File: config.mk
export PLATFORM = ihp-sg13g2
export DESIGN_NAME = sysreg_irq_flat
export DESIGN_NICKNAME = d
export VERILOG_FILES = /design/src/rtl/sysreg_irq_if.sv /design/src/rtl/sysreg_irq.sv /design/src/flat_wrapper.sv
export SDC_FILE = /design/constraint.sdc
export NUM_CORES = 1
export LEC_CHECK = 0
export CAP_MARGIN = 40
export CELL_PAD_IN_SITES_DETAIL_PLACEMENT = 0
export CELL_PAD_IN_SITES_GLOBAL_PLACEMENT = 2
export CORE_MARGIN = 17
export CORE_UTILIZATION = 30
export CTS_CLUSTER_SIZE = 8
export DETAILED_ROUTE_END_ITERATION = 10
export DONT_BUFFER_PORTS = 1
export HOLD_SLACK_MARGIN = 0.12
export PLACE_DENSITY = 0.64
export SLEW_MARGIN = 20
export SYNTH_ARGS = -nofsm -noshare
export SYNTH_HDL_FRONTEND = slang
export SYNTH_SLANG_ARGS = --single-unit
File: constraint.sdc
create_clock -name clk -period 1.35 [get_ports clk]
set_input_delay 0.27 -clock clk [delete_from_list [all_inputs] [get_ports clk]]
set_output_delay 0.27 -clock clk [all_outputs]
set_load 0.03 [all_outputs]
File: src/rtl/sysreg_irq_if.sv
// Bus bundle for sysreg_irq: system-register access, PC capture, ALU flags and interrupt handshake.
// The master modport is the core/CPU side; the slave modport is the sysreg_irq block.
interface sysreg_irq_if #(
  parameter int unsigned IRQ_CNT = 4,
  parameter int unsigned FLAGS_W = 5
);
  logic               sr_ie;
  logic [15:0]        sr_sel;
  logic [15:0]        sr_in;
  logic [15:0]        sr_out;
  logic [6:0]         instr_op;
  logic [15:0]        pc_in;
  logic               pc_ie;
  logic               pc_inc;
  logic               out_addr_ovr;
  logic [FLAGS_W-1:0] alu_flags_in;
  logic               alu_flags_ie;
  logic [FLAGS_W-1:0] alu_flags;
  logic [IRQ_CNT-1:0] irq_in;
  logic               irq_ack;
  logic               irq_req;
  logic [3:0]         irq_vec;
  logic               boot_mode;
  logic               instr_mem_over;
  logic               irq_en;

  modport master (
    output sr_ie, sr_sel, sr_in, instr_op, pc_in, pc_ie, pc_inc, out_addr_ovr,
    output alu_flags_in, alu_flags_ie, irq_in, irq_ack,
    input  sr_out, alu_flags, irq_req, irq_vec, boot_mode, instr_mem_over, irq_en
  );

  modport slave (
    input  sr_ie, sr_sel, sr_in, instr_op, pc_in, pc_ie, pc_inc, out_addr_ovr,
    input  alu_flags_in, alu_flags_ie, irq_in, irq_ack,
    output sr_out, alu_flags, irq_req, irq_vec, boot_mode, instr_mem_over, irq_en
  );
endinterface

File: src/rtl/sysreg_irq.sv
// System registers plus edge-triggered, masked, lowest-index-first interrupt controller.
// Optional ALU flag save/restore across interrupts: define SYSREG_IRQ_FLAG_SAVE_EN.
module sysreg_irq #(
  parameter int unsigned IRQ_CNT = 4,
  parameter int unsigned FLAGS_W = 5
) (
  input logic         clk,
  input logic         rst,
  sysreg_irq_if.slave bus
);
  localparam logic [6:0] OpJtrLd  = 7'b0001110;
  localparam logic [6:0] OpIret   = 7'b0001111;
  localparam logic [6:0] OpJtrSel = 7'b0010001;

  typedef enum logic [1:0] {StIdle, StReq, StActive} state_e;

  state_e             state_q, state_d;
  logic [2:0]         rt_mode_q, rt_mode_d;  // {IRQEN, INA, SUP}
  logic               jtr_mode_q, jtr_mode_d, jtr_buff_q, jtr_buff_d;
  logic [15:0]        irq_pc_q, irq_pc_d;
  logic [FLAGS_W-1:0] alu_flags_q, alu_flags_d;
  logic [IRQ_CNT-1:0] irq_mask_q, irq_mask_d, irq_pend_q, irq_pend_d, irq_prev_q;
  logic [3:0]         irq_cause_q, irq_cause_d, irq_vec_q, irq_vec_d;
  logic [IRQ_CNT-1:0] pend_clr, eligible;
  logic [3:0]         first_irq;
  logic               enter, iret;
`ifdef SYSREG_IRQ_FLAG_SAVE_EN
  logic [FLAGS_W-1:0] flag_shadow_q, flag_shadow_d;
`endif

  assign eligible = irq_pend_q & irq_mask_q;

  always_comb begin
    first_irq = '0;
    for (int i = int'(IRQ_CNT) - 1; i >= 0; i--) begin
      if (eligible[i]) first_irq = 4'(i);
    end
  end

  always_comb begin
    state_d     = state_q;
    rt_mode_d   = rt_mode_q;
    jtr_mode_d  = jtr_mode_q;
    jtr_buff_d  = jtr_buff_q;
    irq_pc_d    = irq_pc_q;
    alu_flags_d = alu_flags_q;
    irq_mask_d  = irq_mask_q;
    irq_cause_d = irq_cause_q;
    irq_vec_d   = irq_vec_q;
    pend_clr    = '0;
    enter       = 1'b0;
    iret        = 1'b0;
`ifdef SYSREG_IRQ_FLAG_SAVE_EN
    flag_shadow_d = flag_shadow_q;
`endif

    if (bus.sr_ie) begin
      case (bus.sr_sel)
        16'd1:   if (rt_mode_q[0]) rt_mode_d = bus.sr_in[2:0];
        16'd2:   jtr_buff_d = bus.sr_in[0];
        16'd3:   irq_pc_d = bus.sr_in;
        16'd4:   alu_flags_d = bus.sr_in[FLAGS_W-1:0];
        16'd5:   irq_mask_d = bus.sr_in[IRQ_CNT-1:0];
        16'd6:   pend_clr = bus.sr_in[IRQ_CNT-1:0];
        default: ;
      endcase
    end
    if (bus.alu_flags_ie) alu_flags_d = bus.alu_flags_in;
    if (bus.out_addr_ovr) rt_mode_d[2] = 1'b1;
    if ((bus.instr_op == OpJtrLd) || (bus.instr_op == OpIret) ||
        ((bus.instr_op == OpJtrSel) && (bus.sr_sel == 16'd0))) begin
      jtr_mode_d = jtr_buff_q;
    end

    unique case (state_q)
      StIdle: begin
        if (rt_mode_q[2] && (|eligible)) begin
          state_d   = StReq;
          irq_vec_d = first_irq;
        end
      end
      StReq: begin
        // Software disabling interrupts withdraws an unacknowledged request.
        if (!rt_mode_q[2]) begin
          state_d = StIdle;
        end else if (bus.irq_ack) begin
          state_d = StActive;
          enter   = 1'b1;
        end
      end
      StActive: begin
        if (bus.instr_op == OpIret) begin
          state_d = StIdle;
          iret    = 1'b1;
        end
      end
      default: state_d = StIdle;
    endcase

    if (enter) begin
      rt_mode_d[0] = 1'b1;
      rt_mode_d[2] = 1'b0;
      irq_cause_d  = irq_vec_q;
      if (bus.pc_ie)       irq_pc_d = bus.sr_in;
      else if (bus.pc_inc) irq_pc_d = bus.pc_in + 16'd1;
      else                 irq_pc_d = bus.pc_in;
`ifdef SYSREG_IRQ_FLAG_SAVE_EN
      flag_shadow_d = alu_flags_q;
`endif
    end
    if (iret) begin
      rt_mode_d[2] = 1'b1;
`ifdef SYSREG_IRQ_FLAG_SAVE_EN
      alu_flags_d = flag_shadow_q;
`endif
    end

    // Clears first, then new edges, so a same-cycle edge always survives.
    irq_pend_d = irq_pend_q & ~pend_clr;
    for (int i = 0; i < int'(IRQ_CNT); i++) begin
      if (enter && (irq_vec_q == 4'(i))) irq_pend_d[i] = 1'b0;
    end
    irq_pend_d = irq_pend_d | (bus.irq_in & ~irq_prev_q);
  end

  always_ff @(posedge clk) begin
    if (rst) begin
      state_q     <= StIdle;
      rt_mode_q   <= 3'b001;
      jtr_mode_q  <= 1'b1;
      jtr_buff_q  <= 1'b1;
      irq_pc_q    <= '0;
      alu_flags_q <= '0;
      irq_mask_q  <= '0;
      irq_pend_q  <= '0;
      irq_prev_q  <= '0;
      irq_cause_q <= '0;
      irq_vec_q   <= '0;
`ifdef SYSREG_IRQ_FLAG_SAVE_EN
      flag_shadow_q <= '0;
`endif
    end else begin
      state_q     <= state_d;
      rt_mode_q   <= rt_mode_d;
      jtr_mode_q  <= jtr_mode_d;
      jtr_buff_q  <= jtr_buff_d;
      irq_pc_q    <= irq_pc_d;
      alu_flags_q <= alu_flags_d;
      irq_mask_q  <= irq_mask_d;
      irq_pend_q  <= irq_pend_d;
      irq_prev_q  <= bus.irq_in;
      irq_cause_q <= irq_cause_d;
      irq_vec_q   <= irq_vec_d;
`ifdef SYSREG_IRQ_FLAG_SAVE_EN
      flag_shadow_q <= flag_shadow_d;
`endif
    end
  end

  always_comb begin
    bus.sr_out = '0;
    if (bus.out_addr_ovr) begin
      bus.sr_out = irq_pc_q;
    end else begin
      case (bus.sr_sel)
        16'd1:   bus.sr_out = {13'd0, rt_mode_q};
        16'd2:   bus.sr_out = {15'd0, jtr_buff_q};
        16'd3:   bus.sr_out = irq_pc_q;
        16'd4:   bus.sr_out = 16'(alu_flags_q);
        16'd5:   bus.sr_out = 16'(irq_mask_q);
        16'd6:   bus.sr_out = 16'(irq_pend_q);
        16'd7:   bus.sr_out = {12'd0, irq_cause_q};
`ifdef SYSREG_IRQ_FLAG_SAVE_EN
        16'd8:   bus.sr_out = 16'(flag_shadow_q);
`endif
        default: bus.sr_out = '0;
      endcase
    end
  end

  assign bus.alu_flags      = alu_flags_q;
  assign bus.irq_req        = (state_q == StReq);
  assign bus.irq_vec        = irq_vec_q;
  assign bus.boot_mode      = jtr_mode_q;
  assign bus.instr_mem_over = rt_mode_q[1];
  assign bus.irq_en         = rt_mode_q[2];
endmodule

File: src/flat_wrapper.sv
// flat-port wrapper written by rule: the top's interface ports become plain ports
module sysreg_irq_flat 
#(
  parameter int unsigned IRQ_CNT = 4,
  parameter int unsigned FLAGS_W = 5
)
  (clk, rst, bus_sr_ie, bus_sr_sel, bus_sr_in, bus_instr_op, bus_pc_in, bus_pc_ie, bus_pc_inc, bus_out_addr_ovr, bus_alu_flags_in, bus_alu_flags_ie, bus_irq_in, bus_irq_ack, bus_sr_out, bus_alu_flags, bus_irq_req, bus_irq_vec, bus_boot_mode, bus_instr_mem_over, bus_irq_en);
  sysreg_irq_if #(.IRQ_CNT(IRQ_CNT), .FLAGS_W(FLAGS_W)) bus_i ();
  input logic clk;
  input logic rst;
  input wire logic [$bits(bus_i.sr_ie)-1:0] bus_sr_ie;
  input wire logic [$bits(bus_i.sr_sel)-1:0] bus_sr_sel;
  input wire logic [$bits(bus_i.sr_in)-1:0] bus_sr_in;
  input wire logic [$bits(bus_i.instr_op)-1:0] bus_instr_op;
  input wire logic [$bits(bus_i.pc_in)-1:0] bus_pc_in;
  input wire logic [$bits(bus_i.pc_ie)-1:0] bus_pc_ie;
  input wire logic [$bits(bus_i.pc_inc)-1:0] bus_pc_inc;
  input wire logic [$bits(bus_i.out_addr_ovr)-1:0] bus_out_addr_ovr;
  input wire logic [$bits(bus_i.alu_flags_in)-1:0] bus_alu_flags_in;
  input wire logic [$bits(bus_i.alu_flags_ie)-1:0] bus_alu_flags_ie;
  input wire logic [$bits(bus_i.irq_in)-1:0] bus_irq_in;
  input wire logic [$bits(bus_i.irq_ack)-1:0] bus_irq_ack;
  output wire logic [$bits(bus_i.sr_out)-1:0] bus_sr_out;
  output wire logic [$bits(bus_i.alu_flags)-1:0] bus_alu_flags;
  output wire logic [$bits(bus_i.irq_req)-1:0] bus_irq_req;
  output wire logic [$bits(bus_i.irq_vec)-1:0] bus_irq_vec;
  output wire logic [$bits(bus_i.boot_mode)-1:0] bus_boot_mode;
  output wire logic [$bits(bus_i.instr_mem_over)-1:0] bus_instr_mem_over;
  output wire logic [$bits(bus_i.irq_en)-1:0] bus_irq_en;
  assign bus_i.sr_ie = bus_sr_ie;
  assign bus_i.sr_sel = bus_sr_sel;
  assign bus_i.sr_in = bus_sr_in;
  assign bus_i.instr_op = bus_instr_op;
  assign bus_i.pc_in = bus_pc_in;
  assign bus_i.pc_ie = bus_pc_ie;
  assign bus_i.pc_inc = bus_pc_inc;
  assign bus_i.out_addr_ovr = bus_out_addr_ovr;
  assign bus_i.alu_flags_in = bus_alu_flags_in;
  assign bus_i.alu_flags_ie = bus_alu_flags_ie;
  assign bus_i.irq_in = bus_irq_in;
  assign bus_i.irq_ack = bus_irq_ack;
  assign bus_sr_out = bus_i.sr_out;
  assign bus_alu_flags = bus_i.alu_flags;
  assign bus_irq_req = bus_i.irq_req;
  assign bus_irq_vec = bus_i.irq_vec;
  assign bus_boot_mode = bus_i.boot_mode;
  assign bus_instr_mem_over = bus_i.instr_mem_over;
  assign bus_irq_en = bus_i.irq_en;
  sysreg_irq #(.IRQ_CNT(IRQ_CNT), .FLAGS_W(FLAGS_W)) u_core (.clk(clk), .rst(rst), .bus(bus_i));
endmodule
==> results of run 1 <==
[cells in the final DEF (no fill, tap or decap), types with 3 or more instances in the layout]
master	Yosys	final
dlygate4sd3_1	0	7
nor2b_1	14	14
mux2_1	15	15
nor4_1	18	17
nor4_2	3	4
dfrbpq_1	44	44
nand3b_1	3	3
o21ai_1	19	19
and2_1	26	17
buf_4	1	13
nor2_2	2	4
buf_1	11	38
buf_8	3	6
and3_1	3	3
nor3_1	14	14
buf_2	4	9
nand3_1	17	17
and4_1	4	3
or2_1	4	4
nand4_1	9	9
and2_2	0	9
a21oi_1	26	25
nor2_1	23	21
a22oi_1	9	9
inv_1	25	28
tiehi	1	44
a221oi_1	7	7
xnor2_1	7	7
xor2_1	4	4
nand2b_1	14	14
nand2_1	42	40
[metal layers]
layer / part of all wire, % / GRT usage (%) / wire length, µm
Metal3: 50 / 12.5 / 7570
Metal5: 0 / 0 / 0
Metal4: 0.81 / 0 / 123
Metal2: 49 / 16.5 / 7540
[worst paths after layout]
| kind | cells past startpoint | slack, ns | end |
|---|---|---|---|
| hold reg to reg | 1 | 0.29 | u_core.state_q[0] |
| hold / removal | 2 | 0.14 | u_core.bus.alu_flags[4] |
| setup reg to reg | 7 | 0.17 | u_core.irq_pc_q[0] |
| setup / recovery | 6 | -0.07 | bus_sr_out[3] |
[flip-flops by register name (all words and copies together) (netlist names)]
signal	cells
u_core.bus.irq_vec	2
u_core.irq_cause_q	2
u_core.bus.boot_mode	1
u_core.irq_pc_q	16
u_core.rt_mode_q	3
u_core.bus.alu_flags	5
u_core.state_q	2
u_core.irq_prev_q	4
u_core.irq_mask_q	4
u_core.irq_pend_q	4
u_core.jtr_buff_q	1
[worst max-delay path: stages]
cell	delay [ns]
nor4_2	0.17
nand4_1	0.18
o21ai_1	0.14
buf_4	0.14
buf_1	0.08
a21o_2	0.17
[kinds of logic (layout without fill, tap and decap cells)]
family	Yosys count	count (layout)	synth area share, %
AO/OA/AOI/OAI	66	66	12.1
XOR/XNOR	11	11	2.88
buffers and inverters	44	102	6.09
flip-flops	44	44	38.9
multiplexers	17	17	6.29
other	2	46	0.262
AND/OR/NAND/NOR	200	200	33.4
[per-stage QoR]
step,setup TNS (ns),instances
after global placement,-1.18,457
after floorplan,-0.844,428
after CTS,-0.686,480
after global routing,-2.04,486
final,-0.711,486
after detailed placement,-1.66,457
[report_power, final]
group          total, mW  switching (mW)  internal (mW)
logic              0.197           0.110         0.0875
clock network      0.573           0.318          0.254
registers           1.79          0.0167           1.77
[layout make-up]
type | count | area, µm²
Clock buffer | 9 | 131
Clock inverter | 4 | 21.8
Fill cell | 1234 | 11400
Inverter | 25 | 138
Multi-Input combinational cell | 294 | 3090
Sequential cell | 44 | 2160
Tie cell | 46 | 334
Timing Repair Buffer | 64 | 671
[repair_timing]
item,CTS,global route
pin swaps,8,3
hold buffers,2,5
resized for setup,5,7
endpoints found under the setup margin,15,31
setup buffers,8,0
hold endpoints to repair,24,5
==> results.json, run 1 <==
{
  "status": "finished, violations left",
  "violations": "negative setup slack",
  "syn_inst": 384,
  "yosysMostFrequentCell": "dfrbpq_1",
  "die_x_um": 170,
  "final_core_util_pct": 36.5,
  "maxSlewViolCount": 0,
  "cts_tree": "done",
  "taps": 0,
  "fp.coreArea_um2": 17900,
  "diodes": 0,
  "clock-root-buffer": "buf_4",
  "worst_pin_slew_ns": 0.260,
  "first_iter_violations": 144,
  "period_minus_slack_ns": 1.42,
  "synth_ff_type": "dfrbpq_1",
  "clk_pin_slew_worst_paths_ns": 0.05,
  "cp_max_fo": 6,
  "drtPass1Iterations": 4,
  "die_y_um": 170,
  "grt_pass1_wl_mm": 22.4,
  "yosysSeqAreaShare_pct": 38.9,
  "htree_num_levels": 3,
  "antenna_found_initial": 0,
  "fin_nets": 556,
  "crit_type": "in -> out",
  "ir_worst_vdd_v": 0.00401,
  "drt-total-wl_mm": 15.2,
  "std_cell_rows": 35,
  "maxSlewHeadroom_pct": 89.6,
  "reg2reg_from": "u_core.state_q[1]",
  "grt_pass1_vias": 3089,
  "ys_types": 36,
  "placed_cell_area_um2": 6150,
  "final_cell_area_um2": 6540,
  "via_count": 2850,
  "drc": 0,
  "cts_max_path_buffers": 2,
  "hpwl_mm": 11.8,
  "ant_nets": 0,
  "cp-start-kind": "input pin",
  "fmax_ghz": 0.704,
  "dp_slack_ns": -0.0903,
  "whs_ns": 0.141,
  "syn_area_um2": 5540,
  "gr-total-overflow": 0,
  "rsz0062_at_grt": "true",
  "min-delay-start": "bus_alu_flags_in[4]",
  "start_util_pct": 30.9,
  "cp-end-kind": "primary output",
  "die_area_um2": 28900,
  "synth_area_leaders": "dfrbpq_1 (39%), nand2_1 (5.5%), mux2_1 (4.9%)",
  "required_ns": 1.08,
  "syn_to_final_growth_pct": 18.0,
  "setup_viol": 13,
  "cp.arrival_ns": 1.15,
  "num_io_pins": 101,
  "setup_slack_ns": -0.0708,
  "fin_skew_ns": 0.00997,
  "wl_per_cell_um": 31.3,
  "yosys_register_bits": 44,
  "drive_gt1_share_pct": 11.5,
  "p_total_mw": 2.56,
  "via_per_inst": 5.86,
  "cts_buffers": 9,
  "avgSynthCellArea_um2": 14.4,
  "globalplace.congestion": 0.489,
  "ys.warnings.count": 1,
  "maxCapViolations": 0,
  "crit_start": "bus_sr_sel[5]",
  "drv_fanout": 0,
  "synth_top_area_share_pct": 38.9,
  "power.density_nw_per_um2": 392,
  "total_leakage_power_nw": 719,
  "port_buffers": 0,
  "clkSinkCount": 44,
  "clk_latency_ns": 0.24,
  "grtUsageTotal_pct": 7.14,
  "synth_common_cells": "dfrbpq_1 (44), nand2_1 (42), a21oi_1 (26), and2_1 (26), inv_1 (25)",
  "grt_max_degree": 25,
  "finalHoldViolCount": 0,
  "worstHoldPathType": "in -> reg",
  "finalCritPeriodShare_pct": 105,
  "yosysTopAreaCell": "dfrbpq_1"
}
No activity file was read; power rests on OpenSTA's default activity.
==> run 2, diff against run 1 <==
PLACE_DENSITY = default   (was 0.64)
PLACE_DENSITY_LB_ADDON = 0.1   (was default)
clock period = 1.3 ns   (was 1.35 ns; I/O delays follow)
==> run 2 against run 1 <==
Net effect:
- the flow still finishes with violations (negative setup slack)
- utilization increased by 0.25 points
- die area unchanged
- critical path depth increased by 1
- critical path type unchanged
- clock skew decreased by 0.00090 ns
- non-clock buffer count unchanged
- highest routed layer is now Metal5
- clock power increased by 8.0%
- critical endpoint is now bus_sr_out[2]
- via count increased by 0.91%
- first-iteration DRC count increased by 23%
==> results.json, run 2 (synthesis gave the netlist of run 1 again) <==
{
  "status": "finished, violations left",
  "violations": "negative setup slack",
  "clk_latency_ns": 0.24,
  "globalplace.congestion": 0.507,
  "via_count": 2876,
  "regMostFlops": "u_core.irq_pc_q",
  "finalCritPeriodShare_pct": 109,
  "antenna_found_initial": 0,
  "hpwl_mm": 12.0,
  "num_io_pins": 101,
  "maxCapViolations": 0,
  "wl_metal3_mm": 7.68,
  "cts_tree": "done",
  "fmax_ghz": 0.708,
  "reg2reg_slack_ns": 0.11,
  "crit_start": "bus_sr_sel[12]",
  "power.density_nw_per_um2": 407,
  "gr-total-overflow": 0,
  "finalNonFillerCells": 486,
  "setup_slack_ns": -0.113,
  "ant_nets": 0,
  "worst_pin_slew_ns": 0.351,
  "crit_type": "in -> out",
  "period_minus_slack_ns": 1.41,
  "cts_max_path_buffers": 2,
  "drt-total-wl_mm": 15.4,
  "taps": 0,
  "std_cell_rows": 35,
  "cp_max_fo": 5,
  "syn_to_final_growth_pct": 18.8,
  "drtPass1Iterations": 4,
  "fp.coreArea_um2": 17900,
  "drive_gt1_share_pct": 13.4,
  "clock-root-buffer": "buf_4",
  "clkSinkCount": 44,
  "total_leakage_power_nw": 727,
  "wl_per_cell_um": 31.6,
  "finalHoldViolCount": 0,
  "reg2reg_from": "u_core.state_q[1]",
  "crit_end": "bus_sr_out[2]",
  "ir_worst_vdd_v": 0.00466,
  "maxSlewViolCount": 0,
  "drv_fanout": 0,
  "rsz0062_at_grt": "true",
  "grt_max_degree": 27,
  "diodes": 0,
  "metal4_wirelength_um": 228,
  "first_iter_violations": 177,
  "via_per_inst": 5.92,
  "worstHoldPathType": "in -> reg",
  "fin_skew_ns": 0.00908,
  "start_util_pct": 30.9,
  "most-common-layout-cells": "dfrbpq_1 (44), tiehi (44), nand2_1 (40)",
  "fin_nets": 556,
  "min-delay-start": "bus_sr_in[6]",
  "fillCellCount": 1194,
  "setup_tns_ns": -1.32,
  "clk_pin_slew_worst_paths_ns": 0.05,
  "die_area_um2": 28900,
  "port_buffers": 0,
  "cp-start-kind": "input pin",
  "ff_latch_area_um2": 2160,
  "cp-end-kind": "primary output",
  "die_x_um": 170,
  "grt_pass1_vias": 3062,
  "multiInputGateArea_um2": 3110,
  "setup_viol": 16,
  "die_y_um": 170,
  "largest_reg_flops": 16,
  "cp.arrival_ns": 1.15,
  "dp_cells": 457,
  "metal2_length_mm": 7.44,
  "rr_endpoint": "u_core.irq_pend_q[3]",
  "grtUsageTotal_pct": 7.25,
  "htree_num_levels": 3,
  "drc": 0,
  "maxSlewHeadroom_pct": 86.0,
  "rr_worst_depth": 5,
  "required_ns": 1.04,
  "cts_buffers": 9,
  "grt_pass1_wl_mm": 22.6
}
==> run 2: changes by cell type in the layout (fill, tap and decap cells not counted) <==
cell and change:
nor3_1 -1, nor2_2 +2, buf_2 +3, nor2_1 -2, nor4_1 -1, nor4_2 +1
buf_4 +2, nor3_2 +1, buf_1 -5
==> run 2: how the worst min path moves through the flow <==
stage               cells past startpoint            endpoint  slack [ns]
floorplan                               1   u_core.state_q[0]        0.26
global placement                        2  u_core.irq_pc_q[2]        0.28
detailed placement                      2  u_core.irq_pc_q[3]        0.29
CTS                                     2  u_core.irq_pc_q[6]        0.12
global route                            2  u_core.irq_pc_q[6]        0.12
finish                                  2  u_core.irq_pc_q[6]        0.14
==> run 2: final cells by class <==
| type | instances | area share [%] |
|---|---|---|
| clock inverter | 4 | 0.331 |
| inverter | 25 | 2.09 |
| timing repair buffer | 64 | 10.5 |
| clock buffer | 9 | 1.98 |
| multi-input combinational | 294 | 47.3 |
| tie | 46 | 5.07 |
| sequential | 44 | 32.7 |
==> run 2: worst max-delay path, cell delays in order <==
cell and delay [ns]:
nor4_2 0.14, nand4_1 0.18, o21ai_1 0.14, buf_4 0.16, nand2_1 0.07, o21ai_1 0.08, buf_8 0.12
==> run 2: report_power, final <==
part	total, mW	internal [mW]	switching [mW]
Combinational	0.205	0.0920	0.113
Sequential	1.86	1.84	0.0173
Clock	0.619	0.265	0.353
Total	2.68	2.20	0.483
==> run 2: metrics by stage <==
stage	hold WS, ns	total power, mW	area (µm²)	utilization (%)	setup WS [ns]
after CTS	0.122	2.71	6500	36.3	-0.116
after global placement	0.282	2.06	6130	34.3	-0.234
after detailed placement	0.287	2.06	6130	34.3	-0.208
final	0.140	2.68	6580	36.8	-0.113
after global routing	0.122	2.80	6580	36.8	-0.243
after floorplan	0.256	2.03	5880	-	-0.114
==> run 2: repair_timing <==
item / CTS / global route
pin swaps: 8 / 3
endpoints found under the hold margin: 26 / 0
hold buffers: 7 / 0
setup buffers: 3 / 2
gates resized for setup: 15 / 9
endpoints found under the setup margin: 20 / 43
==> run 2: routing by layer <==
| metal | track usage (%) | up-vias | part of all wire, % |
|---|---|---|---|
| Metal5 | 0 | - | 0.085 |
| Metal4 | 0 | 4 | 1.5 |
| Metal3 | 12.7 | 33 | 50 |
| Metal2 | 16.6 | 1304 | 48 |
| Metal1 | - | 1535 | - |
==> run 3, diff against run 2 <==
clock period = 1.5 ns   (was 1.3 ns; I/O delays follow)
==> run 3 against run 2 <==
Net effect:
- the flow now finishes without violations
- clock power shrank 13%
- global-route usage is 0.22 points lower
- sequential share of layout area grew 1.2 points
- combinational power down 26%
- utilization decreased by 1.3 points
- largest power group unchanged
- cell area fell by 3.6%
- via count down 0.21%
- cell count is 3.5% lower
- highest routed layer is now Metal4
- critical endpoint unchanged
==> results.json, run 3 (synthesis gave the netlist of run 1 again) <==
{
  "comb_power_share_pct": 6.6,
  "fin_skew_ns": 0.00705,
  "maxSlewViolCount": 0,
  "switchingPower_uw": 411,
  "whs_ns": 0.117,
  "via_count": 2870,
  "htree_num_levels": 3,
  "ir_worst_vdd_v": 0.00777,
  "num_io_pins": 101,
  "die_area_um2": 28900,
  "via_per_inst": 6.12,
  "finalCritPeriodShare_pct": 99.2,
  "rr_worst_depth": 7,
  "start_util_pct": 30.9,
  "std_cell_rows": 35,
  "drc": 0,
  "grt_pass1_vias": 3035,
  "status": "finished clean",
  "clk_pin_slew_worst_paths_ns": 0.05,
  "globalplace.congestion": 0.511,
  "cp-end-kind": "primary output",
  "drv_fanout": 0,
  "period_minus_slack_ns": 1.49,
  "drt-total-wl_mm": 14.8,
  "fillCellCount": 1218,
  "wl_per_cell_um": 31.6,
  "grtUsageTotal_pct": 7.03,
  "clkSinkCount": 44,
  "gr-total-overflow": 0,
  "maxCapViolations": 0,
  "ant_nets": 0,
  "worst_pin_slew_ns": 0.357,
  "diodes": 0,
  "clock-root-buffer": "buf_4",
  "required_ns": 1.20,
  "p_clk_share_pct": 23.3,
  "die_x_um": 170,
  "path_cells": "nor4_2 -> nand4_1 -> buf_2 -> o21ai_1 -> buf_2 -> nand2_1 -> o21ai_1 -> buf_8",
  "cp.arrival_ns": 1.19,
  "setup_viol": 0,
  "finalHoldViolCount": 0,
  "grt_pass1_wl_mm": 21.9,
  "setup_tns_ns": 0,
  "taps": 0,
  "syn_to_final_growth_pct": 14.5,
  "fp.coreArea_um2": 17900,
  "wl_metal3_mm": 7.36,
  "reg2reg_slack_ns": 0.25,
  "antenna_found_initial": 0,
  "min_path_cells": 1,
  "port_buffers": 0,
  "p_int_mw": 1.89,
  "cp_max_fo": 4,
  "cts_max_path_buffers": 2,
  "worstHoldPathType": "in -> reg",
  "rsz0062_at_grt": "true",
  "maxSlewHeadroom_pct": 85.8,
  "sw_frac_of_total_pct": 17.8,
  "cts_buffers": 9,
  "total_leakage_power_nw": 734,
  "final_core_util_pct": 35.4,
  "hpwl_mm": 11.8,
  "first_iter_violations": 201,
  "crit_path_top_delay_cell": "nor4_2",
  "most-common-layout-cells": "dfrbpq_1 (44), tiehi (44), nand2_1 (40)",
  "fin_nets": 539,
  "clk_latency_ns": 0.24,
  "grt_max_degree": 33,
  "drive_gt1_share_pct": 11.9,
  "crit_type": "in -> out",
  "drtPass1Iterations": 4,
  "power.density_nw_per_um2": 363,
  "critPathMaxStageDelay_ns": 0.14,
  "cts_tree": "done",
  "regMostFlops": "u_core.irq_pc_q",
  "metal4_wirelength_um": 266,
  "largest_reg_flops": 16,
  "p_seq_share_pct": 70.1,
  "cp-start-kind": "input pin",
  "fmax_ghz": 0.672,
  "metal2_length_mm": 7.19,
  "die_y_um": 170
}
-- run 3: changes by cell type in the layout (fill, tap and decap cells not counted), moves of 2 or more --
| cell | delta |
|---|---|
| nor4_2 | -2 |
| buf_8 | -2 |
| buf_1 | -9 |
| dlygate4sd3_1 | -4 |
| nor4_1 | +2 |
-- run 3: worst max-delay path: cells and delay by family --
| kind | cells | cell delay (ns) |
|---|---|---|
| compound gates | 2 | 0.20 |
| buf+inv | 3 | 0.37 |
| simple gates | 3 | 0.32 |
-- run 3: layout make-up --
type	count	area [µm²]	area share [%]
multi-input cells	294	3080	48.5
tie cells	46	334	5.26
flip-flops and latches	44	2160	34.0
clock buffers	9	131	2.06
clock inverters	4	21.8	0.343
inverters	25	138	2.17
repair buffers	47	490	7.72
-- run 3: metrics by stage --
| stage | power [mW] | cell area, µm² | setup WS, ns | std cells |
|---|---|---|---|---|
| after floorplan | 1.76 | 5860 | -0.0184 | 428 |
| after global placement | 1.78 | 6050 | -0.0384 | 449 |
| after detailed placement | 1.78 | 6050 | -0.0207 | 449 |
| after CTS | 2.32 | 6240 | -0.0129 | 463 |
| after global routing | 2.39 | 6350 | -0.0902 | 469 |
| final | 2.31 | 6350 | 0.0113 | 469 |
-- run 3: path summary, 6_finish.rpt --
kind / to / startpoint
setup / recovery: bus_sr_out[2] / bus_sr_sel[5]
hold / removal: u_core.irq_pc_q[3] / rst
setup reg to reg: u_core.irq_pc_q[10] / u_core.state_q[1]
hold reg to reg: u_core.state_q[0] / u_core.state_q[1]
-- run 3: what timing repair did --
item,4_1_cts,5_1_grt
pin swaps,1,11
hold endpoints to repair,1,3
setup endpoints to repair,14,16
hold buffers,1,2
setup buffers,0,4
gates resized for setup,9,13
-- run 3: power by group through the flow --
stage / sequential, mW / combinational, mW / clock (mW)
6_report: 1.62 / 0.152 / 0.537
5_1_grt: 1.62 / 0.173 / 0.605
4_1_cts: 1.62 / 0.144 / 0.557
3_5_place_dp: 1.64 / 0.141 / 0
3_3_place_gp: 1.64 / 0.142 / 0
2_1_floorplan: 1.64 / 0.126 / 0
-- run 3: routing by layer --
layer / share of wire (%) / track usage (%)
Metal2: 49 / 16.1
Metal3: 50 / 12.4
Metal4: 1.8 / 0
Metal5: 0 / 0
